### src/rtl/draw_card_grid_pkg.sv
// rtl/draw_card_grid_pkg.sv - default geometry, colours and helpers shared by the card-grid renderer
package draw_card_grid_pkg;

   localparam int COLS_D         = 18;
   localparam int ROWS_D         = 8;
   localparam int TYPE_W_D       = 6;
   localparam int CARD_W_D       = 32;
   localparam int CARD_H_D       = 55;
   localparam int X0_D           = 32;
   localparam int Y0_D           = 19;
   localparam int SPLIT_ROW_D    = 6;
   localparam int SPLIT_GAP_D    = 11;
   localparam int BLINK_FRAMES_D = 30;
   localparam logic [11:0] HL_COLOR_D = 12'hF00;

   localparam int EMPTY_TYPE = 0;
   localparam int COL_W      = 5;
   localparam int ROW_W      = 3;
   localparam int POS_W      = 6;
   localparam int PIX_W      = 12;

   typedef struct packed {
      logic [COL_W-1:0] col;
      logic [ROW_W-1:0] row;
      logic [POS_W-1:0] px;
      logic [POS_W-1:0] py;
   } grid_pos_t;

   function automatic logic on_border(input logic [POS_W-1:0] px, input logic [POS_W-1:0] py,
                                      input int w, input int h);
      return (int'(px) < 2) || (int'(px) >= w - 2) || (int'(py) < 2) || (int'(py) >= h - 2);
   endfunction

endpackage

### src/rtl/draw_card_grid_if.sv
// rtl/draw_card_grid_if.sv - card-image ROM address/data bus
interface draw_card_grid_if #(
   parameter int TYPE_W = 6
) ();
   logic [TYPE_W-1:0] rom_type;
   logic [5:0]        rom_x;
   logic [5:0]        rom_y;
   logic [11:0]       rom_data;

   modport master (output rom_type, output rom_x, output rom_y, input rom_data);
   modport slave  (input rom_type, input rom_x, input rom_y, output rom_data);
endinterface

### src/rtl/draw_card_grid_axis.sv
// rtl/draw_card_grid_axis.sv - card index / in-card pixel counter for one screen axis
module draw_card_grid_axis #(
   parameter int IDX_W = 5,
   parameter int POS_W = 6,
   parameter int SIZE  = 32
) (
   input  logic             clk,
   input  logic             rst,
   input  logic             en_i,
   input  logic             load_i,
   input  logic [IDX_W-1:0] load_idx_i,
   input  logic             step_i,
   output logic [IDX_W-1:0] idx_o,
   output logic [POS_W-1:0] pos_o
);
   logic [IDX_W-1:0] idx_q, idx_d;
   logic [POS_W-1:0] pos_q, pos_d;

   always_comb begin
      idx_d = idx_q;
      pos_d = pos_q;
      if (load_i) begin
         idx_d = load_idx_i;
         pos_d = '0;
      end else if (step_i) begin
         if (pos_q == POS_W'(SIZE - 1)) begin
            pos_d = '0;
            idx_d = idx_q + 1'b1;
         end else begin
            pos_d = pos_q + 1'b1;
         end
      end
   end

   always_ff @(posedge clk) begin
      if (rst) begin
         idx_q <= '0;
         pos_q <= '0;
      end else if (en_i) begin
         idx_q <= idx_d;
         pos_q <= pos_d;
      end
   end

   assign idx_o = idx_q;
   assign pos_o = pos_q;
endmodule

### src/rtl/draw_card_grid.sv
// rtl/draw_card_grid.sv - three-stage card-grid pixel renderer with blinking selection border
module draw_card_grid
   import draw_card_grid_pkg::*;
#(
   parameter int          COLS         = COLS_D,
   parameter int          ROWS         = ROWS_D,
   parameter int          TYPE_W       = TYPE_W_D,
   parameter int          CARD_W       = CARD_W_D,
   parameter int          CARD_H       = CARD_H_D,
   parameter int          X0           = X0_D,
   parameter int          Y0           = Y0_D,
   parameter int          SPLIT_ROW    = SPLIT_ROW_D,
   parameter int          SPLIT_GAP    = SPLIT_GAP_D,
   parameter int          BLINK_FRAMES = BLINK_FRAMES_D,
   parameter logic [11:0] HL_COLOR     = HL_COLOR_D
) (
   input  logic                        clk,
   input  logic                        rst,
   input  logic                        pix_en,
   input  logic [9:0]                  h_cnt,
   input  logic [9:0]                  v_cnt,
   input  logic [ROWS*COLS*TYPE_W-1:0] map,
   input  logic [4:0]                  sel_col,
   input  logic [2:0]                  sel_row,
   output logic [PIX_W-1:0]            card_pixel,
   output logic                        card_valid,
   draw_card_grid_if.master            rom
);
   localparam int NSLOT   = ROWS * COLS;
   localparam int SLOT_W  = $clog2(NSLOT);
   localparam int BLINK_W = $clog2(BLINK_FRAMES + 1);
   localparam int Y_SPLIT_I = Y0 + SPLIT_ROW * CARD_H + SPLIT_GAP;

   localparam logic [9:0] X_LO      = 10'(X0);
   localparam logic [9:0] X_HI      = 10'(X0 + COLS * CARD_W);
   localparam logic [9:0] Y_LO      = 10'(Y0);
   localparam logic [9:0] Y_TOP_END = 10'(Y0 + SPLIT_ROW * CARD_H);
   localparam logic [9:0] Y_SPLIT   = 10'(Y_SPLIT_I);
   localparam logic [9:0] Y_BOT_END = 10'(Y_SPLIT_I + (ROWS - SPLIT_ROW) * CARD_H);

   logic line_start, frame_start, in_gap, x_in, y_in;
   logic [COL_W-1:0] col;
   logic [ROW_W-1:0] row;
   logic [POS_W-1:0] px, py;
   grid_pos_t pos;

   logic [TYPE_W-1:0] shadow_q [NSLOT];
   logic              in_q, in_d;
   logic [TYPE_W-1:0] rom_type_q, rom_type_d;
   logic [POS_W-1:0]  rom_x_q, rom_x_d, rom_y_q, rom_y_d;
   logic              hl_q, hl_d;
   logic [PIX_W-1:0]  card_pixel_q, card_pixel_d;
   logic              card_valid_q, card_valid_d;
   logic [BLINK_W-1:0] blink_cnt_q, blink_cnt_d;
   logic              blink_on_q, blink_on_d;
   logic [SLOT_W-1:0] slot;
   logic [TYPE_W-1:0] slot_type;
   logic              sel_ok;

   assign line_start  = pix_en && (h_cnt == 10'd0);
   assign frame_start = line_start && (v_cnt == 10'd0);
   assign in_gap      = (v_cnt >= Y_TOP_END) && (v_cnt < Y_SPLIT);
   assign x_in        = (h_cnt >= X_LO) && (h_cnt < X_HI);
   assign y_in        = ((v_cnt >= Y_LO) && (v_cnt < Y_TOP_END)) ||
                        ((v_cnt >= Y_SPLIT) && (v_cnt < Y_BOT_END));

   draw_card_grid_axis #(.IDX_W(COL_W), .POS_W(POS_W), .SIZE(CARD_W)) u_axis_x (
      .clk        (clk),
      .rst        (rst),
      .en_i       (pix_en),
      .load_i     (h_cnt == X_LO),
      .load_idx_i ('0),
      .step_i     (1'b1),
      .idx_o      (col),
      .pos_o      (px)
   );

   // The lower block is loaded directly at its first line, so the gap lines just hold.
   draw_card_grid_axis #(.IDX_W(ROW_W), .POS_W(POS_W), .SIZE(CARD_H)) u_axis_y (
      .clk        (clk),
      .rst        (rst),
      .en_i       (line_start),
      .load_i     ((v_cnt == Y_LO) || (v_cnt == Y_SPLIT)),
      .load_idx_i ((v_cnt == Y_SPLIT) ? ROW_W'(SPLIT_ROW) : '0),
      .step_i     (!in_gap),
      .idx_o      (row),
      .pos_o      (py)
   );

   always_comb begin
      pos       = '{col: col, row: row, px: px, py: py};
      in_d      = x_in && y_in;
      slot      = SLOT_W'(int'(pos.row) * COLS + int'(pos.col));
      slot_type = in_q ? shadow_q[slot] : TYPE_W'(EMPTY_TYPE);
      sel_ok    = (int'(sel_col) < COLS) && (int'(sel_row) < ROWS);

      rom_type_d = slot_type;
      rom_x_d    = (slot_type != TYPE_W'(EMPTY_TYPE)) ? pos.px : '0;
      rom_y_d    = (slot_type != TYPE_W'(EMPTY_TYPE)) ? pos.py : '0;
      hl_d       = in_q && sel_ok && (pos.row == sel_row) && (pos.col == sel_col) &&
                   on_border(pos.px, pos.py, CARD_W, CARD_H) && blink_on_q;

      // rom_data answers the address registered one strobe earlier, aligned with hl_q.
      card_valid_d = hl_q || (rom_type_q != TYPE_W'(EMPTY_TYPE));
      card_pixel_d = hl_q ? HL_COLOR :
                     ((rom_type_q != TYPE_W'(EMPTY_TYPE)) ? rom.rom_data : '0);

      blink_cnt_d = blink_cnt_q;
      blink_on_d  = blink_on_q;
      if (frame_start) begin
         if (blink_cnt_q == BLINK_W'(BLINK_FRAMES - 1)) begin
            blink_cnt_d = '0;
            blink_on_d  = !blink_on_q;
         end else begin
            blink_cnt_d = blink_cnt_q + 1'b1;
         end
      end
   end

   always_ff @(posedge clk) begin
      if (rst) begin
         in_q         <= 1'b0;
         rom_type_q   <= '0;
         rom_x_q      <= '0;
         rom_y_q      <= '0;
         hl_q         <= 1'b0;
         card_pixel_q <= '0;
         card_valid_q <= 1'b0;
         blink_cnt_q  <= '0;
         blink_on_q   <= 1'b1;
         for (int i = 0; i < NSLOT; i++) shadow_q[i] <= '0;
      end else if (pix_en) begin
         in_q         <= in_d;
         rom_type_q   <= rom_type_d;
         rom_x_q      <= rom_x_d;
         rom_y_q      <= rom_y_d;
         hl_q         <= hl_d;
         card_pixel_q <= card_pixel_d;
         card_valid_q <= card_valid_d;
         blink_cnt_q  <= blink_cnt_d;
         blink_on_q   <= blink_on_d;
         if (frame_start) begin
            for (int i = 0; i < NSLOT; i++) shadow_q[i] <= map[i*TYPE_W +: TYPE_W];
         end
      end
   end

   assign rom.rom_type = rom_type_q;
   assign rom.rom_x    = rom_x_q;
   assign rom.rom_y    = rom_y_q;
   assign card_pixel   = card_pixel_q;
   assign card_valid   = card_valid_q;
endmodule

### src/flat_wrapper.sv
// flat-port wrapper written by rule: the top's interface ports become plain ports
module draw_card_grid_flat import draw_card_grid_pkg::*;
#(
   parameter int          COLS         = COLS_D,
   parameter int          ROWS         = ROWS_D,
   parameter int          TYPE_W       = TYPE_W_D,
   parameter int          CARD_W       = CARD_W_D,
   parameter int          CARD_H       = CARD_H_D,
   parameter int          X0           = X0_D,
   parameter int          Y0           = Y0_D,
   parameter int          SPLIT_ROW    = SPLIT_ROW_D,
   parameter int          SPLIT_GAP    = SPLIT_GAP_D,
   parameter int          BLINK_FRAMES = BLINK_FRAMES_D,
   parameter logic [11:0] HL_COLOR     = HL_COLOR_D
)
  (clk, rst, pix_en, h_cnt, v_cnt, map, sel_col, sel_row, card_pixel, card_valid, rom_rom_type, rom_rom_x, rom_rom_y, rom_rom_data);
  draw_card_grid_if #(.TYPE_W(TYPE_W)) rom_i ();
  input  logic clk;
  input  logic rst;
  input  logic pix_en;
  input  logic [9:0] h_cnt;
  input  logic [9:0] v_cnt;
  input  logic [ROWS*COLS*TYPE_W-1:0] map;
  input  logic [4:0] sel_col;
  input  logic [2:0] sel_row;
  output logic [PIX_W-1:0] card_pixel;
  output logic card_valid;
  output wire logic [$bits(rom_i.rom_type)-1:0] rom_rom_type;
  output wire logic [$bits(rom_i.rom_x)-1:0] rom_rom_x;
  output wire logic [$bits(rom_i.rom_y)-1:0] rom_rom_y;
  input wire logic [$bits(rom_i.rom_data)-1:0] rom_rom_data;
  assign rom_rom_type = rom_i.rom_type;
  assign rom_rom_x = rom_i.rom_x;
  assign rom_rom_y = rom_i.rom_y;
  assign rom_i.rom_data = rom_rom_data;
  draw_card_grid #(.COLS(COLS), .ROWS(ROWS), .TYPE_W(TYPE_W), .CARD_W(CARD_W), .CARD_H(CARD_H), .X0(X0), .Y0(Y0), .SPLIT_ROW(SPLIT_ROW), .SPLIT_GAP(SPLIT_GAP), .BLINK_FRAMES(BLINK_FRAMES), .HL_COLOR(HL_COLOR)) u_core (.clk(clk), .rst(rst), .pix_en(pix_en), .h_cnt(h_cnt), .v_cnt(v_cnt), .map(map), .sel_col(sel_col), .sel_row(sel_row), .card_pixel(card_pixel), .card_valid(card_valid), .rom(rom_i));
endmodule
### config.mk
export PLATFORM = ihp-sg13g2
export DESIGN_NAME = draw_card_grid_flat
export DESIGN_NICKNAME = d
export VERILOG_FILES = /design/src/rtl/draw_card_grid_pkg.sv /design/src/rtl/draw_card_grid_if.sv /design/src/rtl/draw_card_grid_axis.sv /design/src/rtl/draw_card_grid.sv /design/src/flat_wrapper.sv
export SDC_FILE = /design/constraint.sdc
export NUM_CORES = 1
export LEC_CHECK = 0
export BUFFER_PORTS_ARGS = -buffer_cell sg13g2_buf_2
export CORE_MARGIN = 17
export CORE_UTILIZATION = 44
export DETAILED_ROUTE_END_ITERATION = 16
export PLACE_DENSITY = 0.8
export SYNTH_ARGS = -nofsm -noshare
export SYNTH_HDL_FRONTEND = slang
export SYNTH_SLANG_ARGS = --single-unit
### constraint.sdc
create_clock -name clk -period 2.25 [get_ports clk]
set_clock_uncertainty 0.1 [all_clocks]
set_input_delay 0.1125 -clock clk [delete_from_list [all_inputs] [get_ports clk]]
set_output_delay 0.1125 -clock clk [all_outputs]
set_load 0.01 [all_outputs]
==> results of run 1 <==
==> cell families after synthesis <==
| logic type | count (synthesis) |
|---|---|
| xor gates and xnor gates | 33 |
| muxes | 268 |
| and+or+nand+nor | 2108 |
| DFF | 923 |
| AOI/OAI and AO/OA | 1062 |
| other | 1 |
| buffers and inverters | 485 |
==> repair_timing <==
| item | 4_1_cts | 5_1_grt |
|---|---|---|
| hold buffers | 893 | 157 |
| endpoints found under the setup margin | 18 | 18 |
| pin swaps | 36 | 38 |
| setup buffers | 27 | 20 |
| endpoints found under the hold margin | 884 | 150 |
| gates resized for setup | 70 | 24 |
==> cells in the mapped netlist, drive strengths merged <==
| master | instances | area (sq um) |
|---|---|---|
| nand2 | 1788 | 13000 |
| a21oi | 932 | 8470 |
| dfrbpq | 923 | 45200 |
| buf | 465 | 4520 |
| mux4 | 222 | 8460 |
| nor2 | 79 | 581 |
| o21ai | 61 | 553 |
| mux2 | 46 | 835 |
| nand3 | 43 | 390 |
| a22oi | 41 | 445 |
| nor2b | 40 | 363 |
| nor3 | 33 | 336 |
| nand4 | 29 | 316 |
| nand2b | 21 | 191 |
| xnor2 | 21 | 305 |
| inv | 20 | 109 |
| a221oi | 19 | 276 |
| and2 | 18 | 163 |
| nor4 | 14 | 163 |
| or2 | 14 | 127 |
| xor2 | 12 | 174 |
| a21o | 9 | 114 |
| or3 | 8 | 102 |
| nand3b | 6 | 76.2 |
| or4 | 6 | 87.1 |
| and3 | 5 | 63.5 |
| and4 | 4 | 58.1 |
| tiehi | 1 | 7.26 |
==> flip-flops by register name (all words and copies together), names as in the netlist, 3 cells and up <==
name / flops
u_core.blink_cnt_q: 5
u_core.card_pixel: 12
u_core.rom.rom_type: 6
u_core.rom.rom_x: 6
u_core.rom.rom_y: 6
u_core.shadow_q: 864
u_core.u_axis_x.idx_o: 5
u_core.u_axis_x.pos_o: 6
u_core.u_axis_y.idx_o: 3
u_core.u_axis_y.pos_o: 6
==> tightest hold or removal path, stage by stage <==
cell and delay, ns:
sg13g2_dlygate4sd3_1 0.36, sg13g2_buf_2 0.08, sg13g2_nand2_1 0.03, sg13g2_a21oi_1 0.05
==> metrics by stage <==
| stage | setup slack (ns) | total power, W | setup TNS, ns | instances | utilization, % |
|---|---|---|---|---|---|
| CTS | -0.302 | 0.0412 | -3.58 | 8202 | 66.0 |
| floorplan | 0.0655 | 0.0228 | 0 | 5802 | - |
| detailed placement | -0.688 | 0.0235 | -9.95 | 7108 | 54.0 |
| finish | -0.470 | 0.0422 | -145.91 | 8376 | 67.5 |
| global placement | -0.473 | 0.0235 | -6.24 | 7107 | 54.0 |
| global route | -0.550 | 0.0428 | -135.06 | 8376 | 67.5 |
==> area by class of cell <==
| type | count | area (sq um) | area share (%) |
|---|---|---|---|
| tie | 923 | 6700 | 5.14 |
| multi-input combinational | 3471 | 35700 | 27.4 |
| clock buffer | 178 | 8070 | 6.20 |
| inverter | 20 | 109 | 0.0835 |
| sequential | 923 | 45200 | 34.7 |
| timing repair buffer | 2861 | 34500 | 26.5 |
==> metal layers <==
metal / global-route usage, % / part of all wire, % / vias up
Metal2: 44.1 / 43 / 26700
Metal1: - / - / 23600
Metal3: 25.3 / 37 / 5893
Metal5: 0.101 / 0.44 / -
Metal4: 8.28 / 19 / 226
==> how the worst max path moves through the flow <==
stage | start | slack (ns) | depth (start not counted) | endpoint
finish | v_cnt[9] | -0.47 | 14 | u_core.shadow_q[115][5]
global route | u_core.u_axis_x.idx_o[3] | -0.55 | 17 | u_core.rom.rom_y[4]
CTS | u_core.u_axis_y.idx_o[0] | -0.30 | 16 | u_core.rom.rom_y[1]
detailed placement | u_core.u_axis_x.idx_o[0] | -0.69 | 16 | u_core.rom.rom_y[1]
global placement | u_core.u_axis_y.idx_o[0] | -0.47 | 16 | u_core.rom.rom_y[1]
floorplan | u_core.u_axis_y.idx_o[0] | 0.07 | 14 | u_core.rom.rom_x[0]
==> where the power goes <==
group / switching (W) / internal, W / total (W)
logic: 0.00105 / 0.00145 / 0.00250
registers: 0.0000188 / 0.0223 / 0.0223
clock network: 0.00591 / 0.0115 / 0.0174
==> Implementation_results.wiki, run 1 <==
{| class="wikitable"
! Metric !! Value
|-
| Amount of wire on Metal3 after detailed routing || 132000 um
|-
| Cell count after synthesis || 4880
|-
| Total via count in the routed design || 56400
|-
| Run status || finished with violations
|-
| Worst path max stage delay || 0.44 ns
|-
| Critical path arrival || 2.84 ns
|-
| Xor/xnor share of the synthesized area || 0.560%
|-
| Clock root buffer || sg13g2_buf_16
|-
| Metal2 routed wirelength after detailed routing || 155000 um
|-
| Layout overhead on the synthesized area || 52.5%
|-
| RSZ-0062 raised after global routing || true
|-
| Critical path required time || 2.37 ns
|-
| Setup slack, reg-to-reg || -0.45 ns
|-
| Post-detailed-placement cell area || 104000 sq um
|-
| Fin crit period || 2.72 ns
|-
| Tap Count || 0
|-
| Fraction of synthesized area in multiplexers || 10.9%
|-
| Max-slew violation total from the final report || 0
|-
| Critical Setup Path Class || input port to flip-flop
|-
| Overall die height || 475 um
|-
| Maximum buffer depth of the clock tree || 4
|-
| Worst hold slack || 0.163 ns
|-
| Initial antenna violation count || 10
|-
| Endpoint of the most critical register-to-register path || u_core.rom.rom_y[4]
|-
| Pin count of the biggest net entering global routing || 17
|-
| Area fraction in and, or, nand and nor cells after synthesis || 18.7%
|-
| Sink count of the clock tree || 923
|-
| Maximum vdd drop || 0.0108 V
|-
| Initial cell density of the core || 44.3%
|-
| Latest clock arrival within the worst-skew pair || 0.44 ns
|-
| Compound-cell area share of the yosys netlist || 11.5%
|-
| Kind of end point of the critical path || flip-flop
|-
| Design Area, Final || 130000 sq um
|-
| Hold path depth || 4
|-
| Distinct cell type count after synthesis || 38
|-
| Largest delay contributor family on the critical path || buffers and inverters
|-
| Chip Width || 475 um
|-
| Number of top-level pins || 938
|-
| Number of global-route vias before repair || 51800
|-
| Fmax achieved || 368 MHz
|-
| R2R Path Start || u_core.u_axis_y.idx_o[0]
|-
| CP Max Fanout || 8
|-
| Total Wirelength || 358000 um
|-
| Number of setup violations in the final report || 786
|-
| Via-to-Cell Ratio || 6.73
|-
| Global-route wire length before repair || 466000 um
|-
| Classification of the worst-slack hold path || input port to flip-flop
|-
| Number of max-fanout violations in the final report || 1
|-
| Post-synthesis sequential element count || 923
|-
| Post-Syn Area || 85500 sq um
|-
| Worst slew margin relative to its limit || 84.0%
|-
| WP buf/inv || 8
|-
| Fraction of layout instances using a drive strength above 1 || 16.7%
|-
| Final net count || 9272
|-
| Least setup slack across all paths after layout || -0.470 ns
|-
| Mean instance size in the synthesized netlist || 17.5 sq um
|-
| Worst min-delay path startpoint || map[384]
|-
| Weighted congestion reported at the end of routability-driven placement || 0.612
|-
| Routed wire length per instance || 42.7 um
|-
| Gr ovfl total || 0
|-
| Pleak || 5200 nW
|-
| Overall die area || 225000 sq um
|-
| Share of the clock period used by the worst path || 121%
|-
| CTS clk-pin slew, worst paths || 0.03 ns
|-
| Worst-path cell chain || buf_2 -> dlygate4sd3_1 -> or2_1 -> nor4_1 -> nand2_1 -> dlygate4sd3_1 -> nor4_1 -> buf_4 -> buf_2 -> buf_8 -> buf_2 -> buf_1 -> nand2_1 -> a21oi_1
|-
| Largest family of logic cells by synthesized area || simple AND/OR/NAND/NOR gates
|-
| Final Hold Fails || 0
|-
| Antenna viol nets, final || 0
|-
| Violations in the final reports || max-fanout violations, negative setup slack
|-
| Clock buffers created by TritonCTS || 165
|-
| Residual DRC count || 0
|-
| H-tree level count || 5
|-
| Clock tree from TritonCTS || done
|-
| Total length of routed Metal4 wires || 69700 um
|-
| Worst Reg2Reg Path Length in Cells || 15
|-
| GRT Resource Usage Total || 18.8%
|-
| Slowest cell on crit path || sg13g2_dlygate4sd3_1
|-
| FILL cells || 7814
|-
| Antenna fix cells || 0
|-
| Floorplan Core Area || 193000 sq um
|-
| Worst Max-Slew Pin Slew || 0.400 ns
|-
| Top library cells by usage in the layout, fill and taps aside || sg13g2_nand2_1, sg13g2_dlygate4sd3_1, sg13g2_buf_2
|-
| Number of violations reported at the end of detailed-routing iteration 0 || 6790
|-
| Most common cell after layout, fill and taps aside || sg13g2_nand2_1
|-
| Most Frequent Cell on Critical Path || sg13g2_buf_2
|-
| Sink of the worst hold path || u_core.shadow_q[64][0]
|-
| Row cnt || 116
|-
| Max capacitance violation total || 0
|-
| Number of port buffers || 937
|-
| HPWL after detailed placement || 213000 um
|-
| Length of the first detailed-routing pass in iterations || 5
|-
| Kind of start point of the critical path || input port
|-
| Post-synthesis sequential area ratio || 52.9%
|-
| Total power divided by cell area || 324 nW/um^2
|-
| Number of warning messages in the yosys log || 113
|}
Note: power is estimated with default switching activity, not from simulation.
==> run 2, diff against run 1 <==
- CORE_ASPECT_RATIO: not set -> 0.5
- GPL_ROUTABILITY_DRIVEN: not set -> 0
- PLACE_DENSITY: 0.8 -> 0.77
- clock period: 2.25 -> 2.58 ns (I/O delays scaled with it)
==> Implementation_results.wiki, run 2 (synthesis gave the netlist of run 1 again) <==
{| class="wikitable"
! Metric !! Value
|-
| Run status || finished with violations
|-
| Violations in the final reports || max-fanout violations, negative setup slack
|-
| Max capacitance violation total || 0 (unchanged)
|-
| Worst Max-Slew Pin Slew || 0.619 ns (+0.219 ns)
|-
| Antenna viol nets, final || 0 (unchanged)
|-
| RSZ-0062 raised after global routing || true
|-
| Initial antenna violation count || 3 (-7)
|-
| Clock root buffer || sg13g2_buf_16
|-
| FF+latch area || 45200 sq um (about the same)
|-
| Overall die height || 346 um (-27%)
|-
| Critical path required time || 2.76 ns (+0.39 ns)
|-
| Global-route wire length before repair || 465000 um (-0.24%)
|-
| Most common cell after layout, fill and taps aside || sg13g2_nand2_1
|-
| H-tree level count || 5 (unchanged)
|-
| Via-to-Cell Ratio || 6.91 (+2.5%)
|-
| Maximum buffer depth of the clock tree || 4 (unchanged)
|-
| Number of port buffers || 937 (unchanged)
|-
| Sink of the worst hold path || u_core.blink_cnt_q[0]
|-
| CTS clk-pin slew, worst paths || 0.03 ns (about the same)
|-
| Share of the clock period used by the worst path || 121%
|-
| FILL cells || 7768 (-0.59%)
|-
| Post-layout utilization of the core || 66.5% (-1.0 points)
|-
| R2R Path Start || u_core.u_axis_x.idx_o[3]
|-
| Hold path depth || 6 (+2)
|-
| Latest clock arrival within the worst-skew pair || 0.42 ns (-0.02 ns)
|-
| Initial cell density of the core || 44.8% (+0.52 points)
|-
| Max-slew violation total from the final report || 0 (unchanged)
|-
| Critical path arrival || 3.30 ns (+0.46 ns)
|-
| Final Hold Fails || 0 (unchanged)
|-
| Total via count in the routed design || 56400 (+0.0089%)
|-
| Least setup slack across all paths after layout || -0.540 ns (-0.0700 ns)
|-
| Kind of start point of the critical path || flip-flop
|-
| Row cnt || 81 (-30%)
|-
| Top library cells by usage in the layout, fill and taps aside || sg13g2_nand2_1, sg13g2_buf_2, sg13g2_a21oi_1
|-
| Setup slack, reg-to-reg || -0.54 ns (-0.09 ns)
|-
| Number of violations reported at the end of detailed-routing iteration 0 || 7504 (+11%)
|-
| Worst Reg2Reg Path Length in Cells || 18 (+3)
|-
| Tap Count || 0 (unchanged)
|-
| Total Wirelength || 347000 um (-3.1%)
|-
| Classification of the worst-slack hold path || input port to flip-flop
|-
| Endpoint of the most critical register-to-register path || u_core.rom.rom_y[4]
|-
| Fmax achieved || 321 MHz
|-
| Length of the first detailed-routing pass in iterations || 5 (unchanged)
|-
| Fin crit period || 3.12 ns
|-
| Number of top-level pins || 938 (unchanged)
|-
| Layout overhead on the synthesized area || 48.5%
|-
| Number of setup violations in the final report || 16 (-98%)
|-
| Area taken by multi-input logic gates || 35700 sq um (-0.18%)
|-
| Final setup TNS || -6.52 ns (+139.40 ns)
|-
| Floorplan Core Area || 191000 sq um (-1.2%)
|-
| Clock tree from TritonCTS || done
|-
| Overall die area || 227000 sq um (+0.81%)
|-
| Maximum vdd drop || 0.00890 V (-18%)
|-
| Residual DRC count || 0 (unchanged)
|-
| Sink count of the clock tree || 923 (unchanged)
|-
| Fraction of layout instances using a drive strength above 1 || 16.7% (-0.036 points)
|-
| HPWL after detailed placement || 214000 um (+0.51%)
|-
| Number of global-route vias before repair || 51800 (-0.13%)
|-
| Critical Setup Path Class || flip-flop to flip-flop
|-
| Flip-flop count of the largest register after layout || 864 (unchanged)
|-
| Number of max-fanout violations in the final report || 1 (unchanged)
|-
| Worst-path cell chain || buf_1 -> xnor2_1 -> nor3_1 -> buf_2 -> or4_1 -> a221oi_1 -> buf_2 -> buf_8 -> a22oi_1 -> nand4_1 -> buf_4 -> nor3_2 -> nand3_1 -> buf_4 -> nor4_2 -> buf_8 -> buf_16 -> o21ai_1
|-
| Worst min-delay path startpoint || v_cnt[3]
|-
| Routed wire length per instance || 42.5 um (-0.63%)
|-
| Worst slew margin relative to its limit || 75.3% (-8.7 points)
|-
| CP Max Fanout || 8 (unchanged)
|-
| Chip Width || 657 um (+38%)
|-
| Final net count || 9062 (-2.3%)
|-
| Clock buffers created by TritonCTS || 165 (unchanged)
|-
| Kind of end point of the critical path || flip-flop
|-
| Pleak || 5220 nW (+0.36%)
|-
| Gr ovfl total || 0 (unchanged)
|-
| Pin count of the biggest net entering global routing || 17 (unchanged)
|-
| Slowest cell on crit path || sg13g2_nor3_1
|-
| GRT Resource Usage Total || 18.4% (-0.36 points)
|-
| Register with the most flip-flops || u_core.shadow_q
|-
| Worst path max stage delay || 0.27 ns (-0.17 ns)
|-
| Total power divided by cell area || 290 nW/um^2 (-10%)
|}
==> run 2: final cells by class <==
type,count,share of cell area [%]
sequential,923,35.6
timing repair buffer,2651,24.5
tie,923,5.28
multi-input combinational,3471,28.1
inverter,20,0.0858
antenna,3,0.0129
clock buffer,178,6.36
==> run 2: how the worst max path moves through the flow <==
stage	from	endpoint	slack (ns)	cells past startpoint
2_1_floorplan	u_core.u_axis_y.idx_o[0]	u_core.rom.rom_x[0]	0.40	14
3_3_place_gp	u_core.u_axis_x.idx_o[1]	u_core.rom.rom_x[0]	-0.38	16
3_5_place_dp	u_core.u_axis_x.idx_o[2]	u_core.rom.rom_y[3]	-0.53	18
4_1_cts	u_core.u_axis_y.idx_o[0]	u_core.rom.rom_y[3]	-0.10	16
5_1_grt	u_core.u_axis_y.idx_o[0]	u_core.rom.rom_y[3]	-0.55	18
6_report	u_core.u_axis_x.idx_o[3]	u_core.rom.rom_y[4]	-0.54	18
==> run 2: critical path: cells and delay by family (launching register included) <==
kind,cells,cell delay (ns)
buffers and inverters,8,1.01
and+or+nand+nor,6,1.17
xor gates and xnor gates,1,0.20
DFF,1,0.22
AOI/OAI and AO/OA,3,0.29
==> run 2: metrics by stage <==
stage               hold WS [ns]  total power, W  cells  instance area (sq um)  setup WS, ns
floorplan                  0.139          0.0199   5802                  92200         0.395
global placement           0.173          0.0205   7045                 103000        -0.379
detailed placement         0.177          0.0205   7052                 104000        -0.533
CTS                      0.00533          0.0359   8146                 127000        -0.104
global route              0.0304          0.0372   8168                 127000        -0.554
finish                    0.0608          0.0368   8169                 127000        -0.540
==> run 2: layer usage <==
layer   vias up  global-route usage, %  routed length [um]  share of wire (%)
Metal1    23200                      -                   -                  -
Metal2    26700                   45.7              154000                 44
Metal3     6347                   19.7              105000                 30
Metal4      222                   12.0               86900                 25
Metal5        -                 0.0735                1610               0.46
==> run 2: report_power, final <==
part,internal [W],switching [W],total [W]
Clock,0.0101,0.00540,0.0155
Sequential,0.0194,0.0000111,0.0194
Combinational,0.00113,0.000794,0.00192
Total,0.0306,0.00620,0.0368
==> run 2: timing repair <==
| item | in CTS | in global routing |
|---|---|---|
| resized for setup | 42 | 27 |
| setup endpoints to repair | 16 | 15 |
| endpoints found under the hold margin | 885 | 0 |
| pin swaps | 27 | 36 |
| hold buffers | 887 | 0 |
| setup buffers | 29 | 21 |
